### src/rtl/shift_cmd_fifo_if.sv
// Command-queue bus between a producer/consumer and shift_cmd_fifo.
// Carries the push/pop requests, the queued {data, shift} pair and the status flags.
interface shift_cmd_fifo_if #(
    parameter int CW = 3
);
    logic          Wr_En;
    logic [7:0]    Din_I;
    logic [2:0]    Din_Shift;
    logic          Rd_En;
    logic          Clr_Err;
    logic [7:0]    I;
    logic [2:0]    Shift;
    logic          Valid;
    logic          Full;
    logic          Empty;
    logic [CW-1:0] Count;
    logic          Overflow;
    logic          Underflow;

    modport master (
        output Wr_En, Din_I, Din_Shift, Rd_En, Clr_Err,
        input  I, Shift, Valid, Full, Empty, Count, Overflow, Underflow
    );

    modport slave (
        input  Wr_En, Din_I, Din_Shift, Rd_En, Clr_Err,
        output I, Shift, Valid, Full, Empty, Count, Overflow, Underflow
    );
endinterface

### src/rtl/shift_cmd_fifo.sv
// Command buffer ahead of the 8-bit left shifter: queues {data, shift}
// pairs and presents one popped pair per read on registered I/Shift outputs.
// Sticky Overflow/Underflow flags record rejected pushes/pops.
module shift_cmd_fifo #(
    parameter int DEPTH = 4,
    parameter int CW    = 3
) (
    input logic             clk,
    input logic             rst,
    shift_cmd_fifo_if.slave bus
);
    localparam int AW = (DEPTH > 1) ? $clog2(DEPTH) : 1;

    logic [10:0]   r_mem [DEPTH];
    logic [AW-1:0] r_wr_ptr;
    logic [AW-1:0] r_rd_ptr;
    logic [CW-1:0] r_count;
    logic [7:0]    r_i;
    logic [2:0]    r_shift;
    logic          r_valid;
    logic          r_overflow;
    logic          r_underflow;

    logic          w_full;
    logic          w_empty;
    logic          w_push;
    logic          w_pop;

    // Status decoded from the registered count only; push at full is allowed when a pop frees the slot.
    always_comb begin
        w_full  = (r_count == CW'(DEPTH));
        w_empty = (r_count == '0);
        w_pop   = bus.Rd_En && !w_empty;
        w_push  = bus.Wr_En && (!w_full || bus.Rd_En);
    end

    // Storage array: not reset, stale entries are unreachable once the pointers clear.
    always_ff @(posedge clk) begin
        if (w_push) begin
            r_mem[r_wr_ptr] <= {bus.Din_I, bus.Din_Shift};
        end
    end

    // Pointers, occupancy and the registered output pair.
    always_ff @(posedge clk or posedge rst) begin
        if (rst) begin
            r_wr_ptr <= '0;
            r_rd_ptr <= '0;
            r_count  <= '0;
            r_i      <= '0;
            r_shift  <= '0;
            r_valid  <= 1'b0;
        end else begin
            r_valid <= w_pop;
            if (w_push) begin
                r_wr_ptr <= r_wr_ptr + 1'b1;
            end
            if (w_pop) begin
                r_rd_ptr <= r_rd_ptr + 1'b1;
                {r_i, r_shift} <= r_mem[r_rd_ptr];
            end
            if (w_push && !w_pop) begin
                r_count <= r_count + 1'b1;
            end else if (w_pop && !w_push) begin
                r_count <= r_count - 1'b1;
            end
        end
    end

    // Sticky error flags; a same-cycle Clr_Err wins over a new error.
    always_ff @(posedge clk or posedge rst) begin
        if (rst) begin
            r_overflow  <= 1'b0;
            r_underflow <= 1'b0;
        end else if (bus.Clr_Err) begin
            r_overflow  <= 1'b0;
            r_underflow <= 1'b0;
        end else begin
            if (bus.Wr_En && w_full && !bus.Rd_En) begin
                r_overflow <= 1'b1;
            end
            if (bus.Rd_En && w_empty) begin
                r_underflow <= 1'b1;
            end
        end
    end

    assign bus.I         = r_i;
    assign bus.Shift     = r_shift;
    assign bus.Valid     = r_valid;
    assign bus.Full      = w_full;
    assign bus.Empty     = w_empty;
    assign bus.Count     = r_count;
    assign bus.Overflow  = r_overflow;
    assign bus.Underflow = r_underflow;
endmodule
### src/flat_wrapper.sv
// flat-port wrapper written by rule: the top's interface ports become plain ports
module shift_cmd_fifo_flat 
#(
    parameter int DEPTH = 4,
    parameter int CW    = 3
)
  (clk, rst, bus_Wr_En, bus_Din_I, bus_Din_Shift, bus_Rd_En, bus_Clr_Err, bus_I, bus_Shift, bus_Valid, bus_Full, bus_Empty, bus_Count, bus_Overflow, bus_Underflow);
  shift_cmd_fifo_if #(.CW(CW)) bus_i ();
  input logic clk;
  input logic rst;
  input wire logic [$bits(bus_i.Wr_En)-1:0] bus_Wr_En;
  input wire logic [$bits(bus_i.Din_I)-1:0] bus_Din_I;
  input wire logic [$bits(bus_i.Din_Shift)-1:0] bus_Din_Shift;
  input wire logic [$bits(bus_i.Rd_En)-1:0] bus_Rd_En;
  input wire logic [$bits(bus_i.Clr_Err)-1:0] bus_Clr_Err;
  output wire logic [$bits(bus_i.I)-1:0] bus_I;
  output wire logic [$bits(bus_i.Shift)-1:0] bus_Shift;
  output wire logic [$bits(bus_i.Valid)-1:0] bus_Valid;
  output wire logic [$bits(bus_i.Full)-1:0] bus_Full;
  output wire logic [$bits(bus_i.Empty)-1:0] bus_Empty;
  output wire logic [$bits(bus_i.Count)-1:0] bus_Count;
  output wire logic [$bits(bus_i.Overflow)-1:0] bus_Overflow;
  output wire logic [$bits(bus_i.Underflow)-1:0] bus_Underflow;
  assign bus_i.Wr_En = bus_Wr_En;
  assign bus_i.Din_I = bus_Din_I;
  assign bus_i.Din_Shift = bus_Din_Shift;
  assign bus_i.Rd_En = bus_Rd_En;
  assign bus_i.Clr_Err = bus_Clr_Err;
  assign bus_I = bus_i.I;
  assign bus_Shift = bus_i.Shift;
  assign bus_Valid = bus_i.Valid;
  assign bus_Full = bus_i.Full;
  assign bus_Empty = bus_i.Empty;
  assign bus_Count = bus_i.Count;
  assign bus_Overflow = bus_i.Overflow;
  assign bus_Underflow = bus_i.Underflow;
  shift_cmd_fifo #(.DEPTH(DEPTH), .CW(CW)) u_core (.clk(clk), .rst(rst), .bus(bus_i));
endmodule
### config.mk
export PLATFORM = ihp-sg13g2
export DESIGN_NAME = shift_cmd_fifo_flat
export DESIGN_NICKNAME = d
export VERILOG_FILES = /design/src/rtl/shift_cmd_fifo_if.sv /design/src/rtl/shift_cmd_fifo.sv /design/src/flat_wrapper.sv
export SDC_FILE = /design/constraint.sdc
export NUM_CORES = 1
export LEC_CHECK = 0
export BUFFER_PORTS_ARGS = -buffer_cell sg13g2_buf_2
export CORE_UTILIZATION = 43
export CTS_BUF_LIST = sg13g2_buf_16
export CTS_CLUSTER_DIAMETER = 200
export DETAILED_ROUTE_END_ITERATION = 10
export RECOVER_POWER = 100
export SLEW_MARGIN = 20
export SYNTH_ARGS = -nofsm -noshare
export SYNTH_HDL_FRONTEND = slang
export SYNTH_SLANG_ARGS = --single-unit
export TNS_END_PERCENT = 1
### constraint.sdc
create_clock -name clk -period 2.8 [get_ports clk]
set_clock_uncertainty 0.2 [all_clocks]
set_input_delay 0.7 -clock clk [delete_from_list [all_inputs] [get_ports clk]]
set_output_delay 0.7 -clock clk [all_outputs]
set_load 0.02 [all_outputs]
==> results.py, run 1 <==
metrics = {
    "outcome": {
        "outcome": "finished, violations left",
        "failed_checks": "max-fanout violations",
    },
    "critical_path": {
        "worstSetupPathType": "in2reg",
        "r2r-start": "u_core.bus.Count[1]",
        "cp.required_ns": 2.69,
        "cp_cell_sequence": "buf_1 -> or3_2 -> nand4_1 -> buf_1 -> mux2_1",
        "cp-endpoint": "u_core.r_mem[0][4]",
        "crit_cells": 5,
        "crit_path_frequent_cell": "buf_1",
        "crit_fanout": 6,
        "critPathLaunchType": "input port",
        "max_stage_delay_ns": 0.42,
        "arrival_ns": 1.82,
        "critPathCaptureType": "register",
        "cp_slowest_cell": "nand4_1",
        "regToRegSetupSlack_ns": 1.08,
        "cp_top_family": "simple AND/OR/NAND/NOR gates",
        "rr_worst_depth": 6,
        "crit_buf_inv": 2,
        "r2r_end": "u_core.r_rd_ptr[1]",
        "cp-startpoint": "bus_Rd_En",
    },
    "logic_synthesis": {
        "ys_seq_area_share_pct": 61.4,
        "postSynthCellCount": 185,
        "synth_area_mm2": 0.00518,
        "synth_cell_type_count": 27,
        "ys_ff_latch": 65,
        "avgSynthCellArea_um2": 28.0,
        "yosys_warnings": 1,
    },
    "sta": {
        "max_freq_ghz": 0.518,
        "final_max_slew_viol_count": 0,
        "drv_fanout": 1,
        "tightest_slew_ns": 0.502,
        "slew_headroom_pct": 80.0,
        "rsz0062_at_grt": "false",
        "finalSetupViolCount": 0,
        "setup_tns_ns": 0,
        "min_period_ns": 1.93,
        "hold_viol": 0,
        "fin_crit_sh_pct": 68.9,
    },
    "detailed_routing": {
        "wl_mm": 7.48,
        "avgRoutedWirePerCell_um": 25.3,
        "firstDrtPassIters": 4,
        "avgViaCountPerCell": 5.44,
        "ant_nets": 0,
        "vias": 1604,
        "drt_iter0_drc": 64,
        "drc": 0,
    },
    "power": {
        "power_switching_uw": 851,
        "total_power_uw": 4190,
        "peakVddDrop_uv": 3900,
        "p_per_area_mw_per_mm2": 641,
        "clockPowerShare_pct": 29.4,
        "p_sw_share_pct": 20.3,
        "leakagePower_uw": 0.363,
        "p_comb_share_pct": 21.2,
        "pwr-share-seq_pct": 49.4,
        "power_report.internal_total_uw": 3340,
    },
    "run": {
        "max_cap_violations": 0,
    },
    "clocking": {
        "clock_path_buffers": 2,
        "htreeDepth": 4,
        "clock_sinks": 65,
        "cts_hold_buf": 0,
        "ctsRootBufferMaster": "buf_16",
        "clock_latency_ns": 0.21,
        "tritoncts": "done",
        "cts_made_buffers": 17,
        "clkSlewWorstSetupHoldPaths_ns": 0.02,
        "cts_setup_buffers": 0,
        "ctsResizeCount": 0,
    },
    "final_layout": {
        "final_core_util_pct": 56.5,
        "multi_input_area_mm2": 0.00181,
        "drive_gt1_share_pct": 10.5,
        "nNetsFinal": 298,
        "n_fill_cell": 608,
        "layout_common_cells": "65 x dfrbpq_1, 55 x mux2_1, 44 x tiehi, 32 x buf_1, 20 x inv_1",
        "fin_area_mm2": 0.00654,
        "layout_commonest_cell": "dfrbpq_1",
        "areaGrowthSynthToFinish_pct": 26.3,
        "seqCellArea_mm2": 0.00318,
        "diodes": 0,
        "stdcell_count": 295,
    },
    "floorplanning": {
        "core_mm2": 0.0116,
        "tap-cell-count": 0,
        "die_h_um": 145,
        "ios": 35,
        "die_x_um": 145,
        "rows": 28,
        "die_area_mm2": 0.0210,
        "initial_utilization_pct": 44.7,
    },
    "grt": {
        "overflow": 0,
        "antenna_found_initial": 0,
        "grt_pass1_vias": 1785,
        "grt_pass1_wl_mm": 12.1,
        "gr-usage-all-layers_pct": 5.37,
        "grt_max_degree": 17,
    },
    "placed_design": {
        "dp_hpwl_mm": 5.48,
        "place_inst": 263,
        "place_area_mm2": 0.00573,
        "place_congestion": 0.475,
        "io_buffer_count": 34,
    },
    "worst_hold_path": {
        "hp-class": "reg2reg",
    },
}
[Yosys cell counts]
library cell  count  area, um^2
a21oi_1           4        36.3
xnor2_1           3        43.5
mux2_1           55         998
nand2_1           4        29.0
or2_1             1        9.07
xor2_1            2        29.0
mux4_1           11         419
and3_1            1        12.7
nor2b_1           2        18.1
and4_1            3        43.5
nor2b_2           1        12.7
nand2b_1          2        18.1
buf_1             1        7.26
nor3_1            3        27.2
a21o_1            1        12.7
nand3_1           1        9.07
buf_2             3        27.2
buf_4             3        43.5
nand4_1           1        10.9
o21ai_1           4        36.3
or3_2             1        14.5
nor2_1            3        21.8
dfrbpq_1         65        3180
buf_8             3        70.8
tiehi             1        7.26
inv_1             5        27.2
nand3b_1          1        12.7
[area by class of cell]
cell class | count | share of cell area (%)
Clock buffer | 17 | 11.8
Clock inverter | 15 | 1.25
Inverter | 5 | 0.416
Multi-Input combinational cell | 104 | 27.7
Sequential cell | 65 | 48.7
Tie cell | 44 | 4.88
Timing Repair Buffer | 45 | 5.35
[power by group through the flow]
stage,sequential [uW],clock [uW],combinational [uW]
finish,2070,1230,891
global route,2120,1290,973
CTS,2080,1250,931
detailed placement,2090,0,930
global placement,2090,0,914
floorplan,2070,0,729
[how the worst min path moves through the flow]
stage / start / endpoint / slack [ns] / cells past startpoint
2_1_floorplan: u_core.r_wr_ptr[1] / u_core.r_wr_ptr[1] / 0.08 / 1
3_3_place_gp: u_core.bus.Overflow / u_core.bus.Overflow / 0.07 / 2
3_5_place_dp: u_core.bus.Underflow / u_core.bus.Underflow / 0.09 / 2
4_1_cts: u_core.bus.Underflow / u_core.bus.Underflow / 0.1 / 2
5_1_grt: u_core.r_wr_ptr[1] / u_core.r_wr_ptr[1] / 0.12 / 1
6_report: u_core.bus.Underflow / u_core.bus.Underflow / 0.09 / 2
[state kept, by name, indices dropped and copies added, names as in the netlist]
register,cells
u_core.bus.I,8
u_core.bus.Count,3
u_core.bus.Overflow,1
u_core.bus.Shift,3
u_core.r_mem,44
u_core.r_wr_ptr,2
u_core.r_rd_ptr,2
u_core.bus.Valid,1
u_core.bus.Underflow,1
[through the flow]
step                      setup WS, ns  hold slack [ns]
final                            0.870           0.0918
after global routing             0.754            0.116
after CTS                        0.910           0.0970
after detailed placement         0.687           0.0865
after global placement           0.740           0.0745
after floorplan                   1.22           0.0770
[worst register-to-register path, delay by kind of cell (launching register included)]
family	cells	stage delay [ns]
flip-flops	1	0.20
buffers and inverters	2	0.47
AND/OR/NAND/NOR	3	0.60
XOR/XNOR	1	0.11
[layer usage]
layer   routed length [um]  part of all wire (%)  global-route usage [%]
Metal2                3950                    53                    13.2
Metal5                   0                     0                       0
Metal3                3490                    47                    8.82
Metal4                  29                  0.39                       0
[logic make-up after synthesis]
logic type | count (synthesis) | share of synthesized area (%)
muxes | 66 | 27.3
DFF | 65 | 61.4
and+or+nand+nor | 24 | 4.62
buffers and inverters | 15 | 3.40
AOI/OAI and AO/OA | 9 | 1.65
xor gates and xnor gates | 5 | 1.40
other | 1 | 0.140
Note: power is estimated with default switching activity, not from simulation.
==> inputs of run 2 (changes only) <==
--- a/config.mk
+++ b/config.mk
@@ -5,11 +5,13 @@
 export SDC_FILE = /design/constraint.sdc
 export NUM_CORES = 1
 export LEC_CHECK = 0
+export ABC_AREA = 1
 export BUFFER_PORTS_ARGS = -buffer_cell sg13g2_buf_2
 export CORE_UTILIZATION = 43
 export CTS_BUF_LIST = sg13g2_buf_16
 export CTS_CLUSTER_DIAMETER = 200
 export DETAILED_ROUTE_END_ITERATION = 10
+export PLACE_DENSITY = 0.66
 export RECOVER_POWER = 100
 export SLEW_MARGIN = 20
 export SYNTH_ARGS = -nofsm -noshare
==> constraint.sdc (replaced) <==
create_clock -name clk -period 1.64 [get_ports clk]
set_clock_uncertainty 0.2 [all_clocks]
set_input_delay 0.41 -clock clk [delete_from_list [all_inputs] [get_ports clk]]
set_output_delay 0.41 -clock clk [all_outputs]
set_load 0.02 [all_outputs]
==> results.py, run 2 <==
metrics = {
    "placed_design": {
        "io_buffer_count": 34,
        "dp_hpwl_mm": 6.99,
        "place_congestion": 0.469,
        "place_area_mm2": 0.00603,
    },
    "detailed_routing": {
        "vias": 2333,
        "avgRoutedWirePerCell_um": 20.5,
        "firstDrtPassIters": 4,
        "drt_iter0_drc": 126,
        "top_layer": "Metal5",
        "wl_metal3_mm": 3.72,
        "drc": 0,
        "ant_nets": 0,
        "wl_metal2_mm": 5.01,
        "metal4_length_um": 258,
        "avgViaCountPerCell": 5.30,
        "wl_mm": 9.00,
    },
    "clocking": {
        "cts_hold_buf": 0,
        "clock_path_buffers": 2,
        "cts_made_buffers": 17,
        "cts_setup_buffers": 0,
        "tritoncts": "done",
        "ctsResizeCount": 0,
        "ctsRootBufferMaster": "buf_16",
        "htreeDepth": 4,
        "clock_sinks": 65,
        "clock_latency_ns": 0.21,
        "clkSlewWorstSetupHoldPaths_ns": 0.02,
    },
    "final_layout": {
        "top_register": "u_core.r_mem",
        "drive_gt1_share_pct": 8.41,
        "areaGrowthSynthToFinish_pct": 26.2,
        "layout_common_cells": "67 x o21ai_1, 65 x dfrbpq_1, 59 x inv_1, 54 x nand2_1, 46 x buf_1",
        "nNetsFinal": 443,
        "layout_commonest_cell": "o21ai_1",
        "largest_reg_flops": 44,
        "diodes": 0,
        "fin_area_mm2": 0.00680,
    },
    "critical_path": {
        "r2r-start": "u_core.bus.Count[0]",
        "cp.required_ns": 1.03,
        "cp_slowest_cell": "dfrbpq_1",
        "worstSetupPathType": "reg2out",
        "critPathLaunchType": "register",
        "regToRegSetupSlack_ns": 0.22,
        "cp-startpoint": "u_core.bus.Count[0]",
        "max_stage_delay_ns": 0.21,
        "crit_fanout": 5,
        "critPathCaptureType": "primary output",
        "arrival_ns": 0.83,
        "cp_cell_sequence": "nor2_2 -> inv_1 -> nor2_1 -> buf_1",
    },
    "logic_synthesis": {
        "synth_cell_type_count": 23,
        "synth.top_cell.area_share_pct": 59.1,
        "avgSynthCellArea_um2": 16.9,
        "netlist_top_cells_count": "67 x o21ai_1, 65 x dfrbpq_1, 49 x nand2_1",
        "synth_top_area_cell": "dfrbpq_1",
        "yosysMostFrequentCell": "o21ai_1",
        "synth_area_mm2": 0.00539,
        "yosys_warnings": 1,
        "ys_ff_latch": 65,
        "postSynthCellCount": 319,
        "post_synth_main_area_contributors": "dfrbpq_1 59%, o21ai_1 11%, nand2_1 6.6%",
        "synth_ff_type": "dfrbpq_1",
        "ys_seq_area_share_pct": 59.1,
    },
    "sta": {
        "fin_crit_sh_pct": 87.7,
        "finalSetupViolCount": 0,
        "hold_viol": 0,
        "setup_tns_ns": 0,
        "min_period_ns": 1.44,
        "final_max_slew_viol_count": 0,
        "drv_fanout": 1,
        "slew_headroom_pct": 90.6,
        "tightest_slew_ns": 0.234,
        "max_freq_ghz": 0.695,
        "rsz0062_at_grt": "false",
    },
    "grt": {
        "grt_pass1_vias": 2404,
        "overflow": 0,
        "gr-usage-all-layers_pct": 6.19,
        "antenna_found_initial": 0,
        "grt_max_degree": 17,
        "grt_pass1_wl_mm": 14.8,
    },
    "worst_hold_path": {
        "hp-class": "reg2reg",
        "hp-start": "u_core.r_rd_ptr[0]",
    },
    "outcome": {
        "outcome": "finished, violations left",
        "failed_checks": "max-fanout violations",
    },
    "power": {
        "leakagePower_uw": 0.376,
        "peakVddDrop_uv": 39500,
        "p_per_area_mw_per_mm2": 1030,
    },
    "floorplanning": {
        "initial_utilization_pct": 44.2,
        "die_x_um": 147,
        "tap-cell-count": 0,
        "die_h_um": 147,
        "core_mm2": 0.0122,
        "rows": 29,
        "ios": 35,
        "die_area_mm2": 0.0216,
    },
    "run": {
        "max_cap_violations": 0,
    },
}
## run 2: area by class of cell
type	count	area, um^2
clock inverters	15	81.6
flip-flops and latches	65	3180
inverters	44	240
clock buffers	17	771
repair buffers	62	479
multi-input cells	193	1730
fillers	692	5410
tie cells	44	319
## run 2: through the flow
stage / setup slack [ns] / std cells / hold slack (ns) / total power [uW] / util, %
2_1_floorplan: 0.331 / 362 / 0.0605 / 4490 / -
3_3_place_gp: 0.110 / 408 / 0.0744 / 4930 / 49.4
3_5_place_dp: 0.0808 / 408 / 0.0795 / 4970 / 49.4
4_1_cts: 0.194 / 440 / 0.0858 / 7090 / 56.3
5_1_grt: 0.0841 / 440 / 0.102 / 7360 / 55.7
6_report: 0.202 / 440 / 0.0804 / 6980 / 55.7
## run 2: power breakdown
group / switching [uW] / internal (uW) / total, uW
sequential: 219 / 3170 / 3380
clock: 579 / 1520 / 2100
combinational: 945 / 555 / 1500
## run 2: final timing paths
path | cells after the start | end
max | 4 | bus_Full
min | 1 | u_core.r_rd_ptr[0]
max reg2reg | 8 | u_core.r_mem[1][1]
min reg2reg | 1 | u_core.r_rd_ptr[0]
max in group asynchronous | 3 | u_core.r_wr_ptr[0]
min in group asynchronous | 2 | u_core.bus.Shift[0]
## run 2: critical path: cells and delay by family, from the launching register on
family                 cells  cell delay (ns)
flip-flops                 1             0.21
AND/OR/NAND/NOR            2             0.20
buffers and inverters      2             0.21
## run 2: layer usage
layer / GRT usage (%) / vias to the layer above
Metal1: - / 1281
Metal2: 16.1 / 999
Metal3: 9.33 / 49
Metal4: 0.150 / 4
Metal5: 0 / -
## run 2: cell families after synthesis
family / share of synthesized area [%]
buffers and inverters: 8.15
AOI/OAI and AO/OA: 19.9
other: 0.135
and+or+nand+nor: 11.1
DFF: 59.1
xor gates and xnor gates: 1.62
==> inputs of run 3 (changes only) <==
--- a/config.mk
+++ b/config.mk
@@ -6,12 +6,11 @@
 export NUM_CORES = 1
 export LEC_CHECK = 0
 export ABC_AREA = 1
-export BUFFER_PORTS_ARGS = -buffer_cell sg13g2_buf_2
 export CORE_UTILIZATION = 43
 export CTS_BUF_LIST = sg13g2_buf_16
 export CTS_CLUSTER_DIAMETER = 200
 export DETAILED_ROUTE_END_ITERATION = 10
-export PLACE_DENSITY = 0.66
+export DONT_BUFFER_PORTS = 1
 export RECOVER_POWER = 100
 export SLEW_MARGIN = 20
 export SYNTH_ARGS = -nofsm -noshare
==> results.py, run 3 (synthesis gave the netlist of run 2 again) <==
metrics = {
    "outcome": {
        "outcome": "finished, violations left",
        "failed_checks": "max-fanout violations",
    },
    "critical_path": {
        "max_stage_delay_ns": 0.20,
        "worstSetupPathType": "reg2out",
        "rr_worst_depth": 8,
        "arrival_ns": 0.83,
        "crit_path_frequent_cell": "nor2_1",
        "critPathLaunchType": "register",
        "critPathCaptureType": "primary output",
        "cp.required_ns": 1.03,
        "cp_cell_sequence": "nor2_1 -> inv_1 -> nor2_1",
        "crit_fanout": 5,
        "cp_slowest_cell": "nor2_1",
    },
    "sta": {
        "max_freq_ghz": 0.692,
        "setup_tns_ns": 0,
        "slew_headroom_pct": 91.1,
        "fin_crit_sh_pct": 88.1,
        "rsz0062_at_grt": "false",
        "min_period_ns": 1.44,
        "tightest_slew_ns": 0.224,
        "finalSetupViolCount": 0,
        "hold_viol": 0,
        "final_max_slew_viol_count": 0,
        "drv_fanout": 1,
    },
    "grt": {
        "grt_max_degree": 17,
        "grt_pass1_wl_mm": 14.9,
        "grt_pass1_vias": 2358,
        "antenna_found_initial": 0,
        "gr-usage-all-layers_pct": 6.30,
        "overflow": 0,
    },
    "worst_hold_path": {
        "hold_depth": 1,
        "hp-class": "in2reg",
    },
    "clocking": {
        "tritoncts": "done",
        "htreeDepth": 4,
        "cts_hold_buf": 0,
        "cts_made_buffers": 17,
        "clkSlewWorstSetupHoldPaths_ns": 0.02,
        "clock_latency_ns": 0.21,
        "ctsResizeCount": 0,
        "clock_path_buffers": 2,
        "ctsRootBufferMaster": "buf_16",
        "clock_sinks": 65,
        "cts_setup_buffers": 0,
    },
    "detailed_routing": {
        "drt_iter0_drc": 107,
        "wl_mm": 9.23,
        "firstDrtPassIters": 4,
        "avgViaCountPerCell": 5.49,
        "vias": 2252,
        "ant_nets": 0,
        "avgRoutedWirePerCell_um": 22.5,
        "drc": 0,
    },
    "floorplanning": {
        "die_h_um": 147,
        "initial_utilization_pct": 44.2,
        "die_area_mm2": 0.0216,
        "rows": 29,
        "ios": 35,
        "tap-cell-count": 0,
        "core_mm2": 0.0122,
        "die_x_um": 147,
    },
    "final_layout": {
        "top_register": "u_core.r_mem",
        "n_fill_cell": 707,
        "areaGrowthSynthToFinish_pct": 22.0,
        "drive_gt1_share_pct": 6.59,
        "largest_reg_flops": 44,
        "layout_commonest_cell": "o21ai_1",
        "diodes": 0,
        "layout_common_cells": "67 x o21ai_1, 65 x dfrbpq_1, 59 x inv_1, 52 x nand2_1, 44 x tiehi",
        "nNetsFinal": 413,
        "final_core_util_pct": 53.9,
    },
    "power": {
        "leakagePower_uw": 0.387,
        "peakVddDrop_uv": 8120,
        "total_power_uw": 6950,
        "p_per_area_mw_per_mm2": 1060,
    },
    "run": {
        "max_cap_violations": 0,
    },
    "placed_design": {
        "io_buffer_count": 0,
        "dp_hpwl_mm": 7.15,
        "place_congestion": 0.464,
    },
}
-- run 3: cell type report --
type                       count  area, um^2  share of cell area, %
timing repair buffer          32         238                   3.61
inverter                      44         240                   3.64
clock buffer                  17         771                   11.7
multi-input combinational    193        1750                   26.5
clock inverter                15        81.6                   1.24
tie                           44         319                   4.85
sequential                    65        3180                   48.4
-- run 3: through the flow --
step,area (um^2),hold WS [ns],setup WS (ns),std cells
2_1_floorplan,5700,0.0605,0.331,362
3_3_place_gp,5750,0.0718,0.0864,378
3_5_place_dp,5750,0.0710,0.0732,378
4_1_cts,6600,0.0429,0.226,410
5_1_grt,6580,0.0441,0.0660,410
6_report,6580,0.0561,0.196,410
-- run 3: layer usage --
| metal | wire, um | track usage, % | vias up |
|---|---|---|---|
| Metal3 | 3600 | 9.12 | 41 |
| Metal2 | 5480 | 17.1 | 991 |
| Metal4 | 153 | 0 | 0 |
| Metal1 | - | - | 1220 |
| Metal5 | 0 | 0 | - |
-- run 3: worst paths after layout --
kind	slack (ns)	from	to
min in group asynchronous	0.27	rst	u_core.r_wr_ptr[1]
worst max register to register	0.23	u_core.bus.Count[0]	u_core.r_mem[1][3]
worst max-delay path	0.20	u_core.bus.Count[0]	bus_Full
worst min register to register	0.08	u_core.r_rd_ptr[0]	u_core.r_rd_ptr[0]
max in group asynchronous	0.70	rst	u_core.bus.Count[2]
worst min-delay path	0.06	bus_Clr_Err	u_core.bus.Overflow
-- run 3: critical path, delay by kind of cell, from the launching register on --
family        cells  cell delay (ns)
buf+inv           1             0.09
simple gates      2             0.36
flops             1             0.17
-- run 3: power by group --
group / switching, uW / total (uW) / internal, uW
sequential: 320 / 3490 / 3170
combinational: 843 / 1350 / 507
clock: 596 / 2120 / 1520
total: 1760 / 6950 / 5190
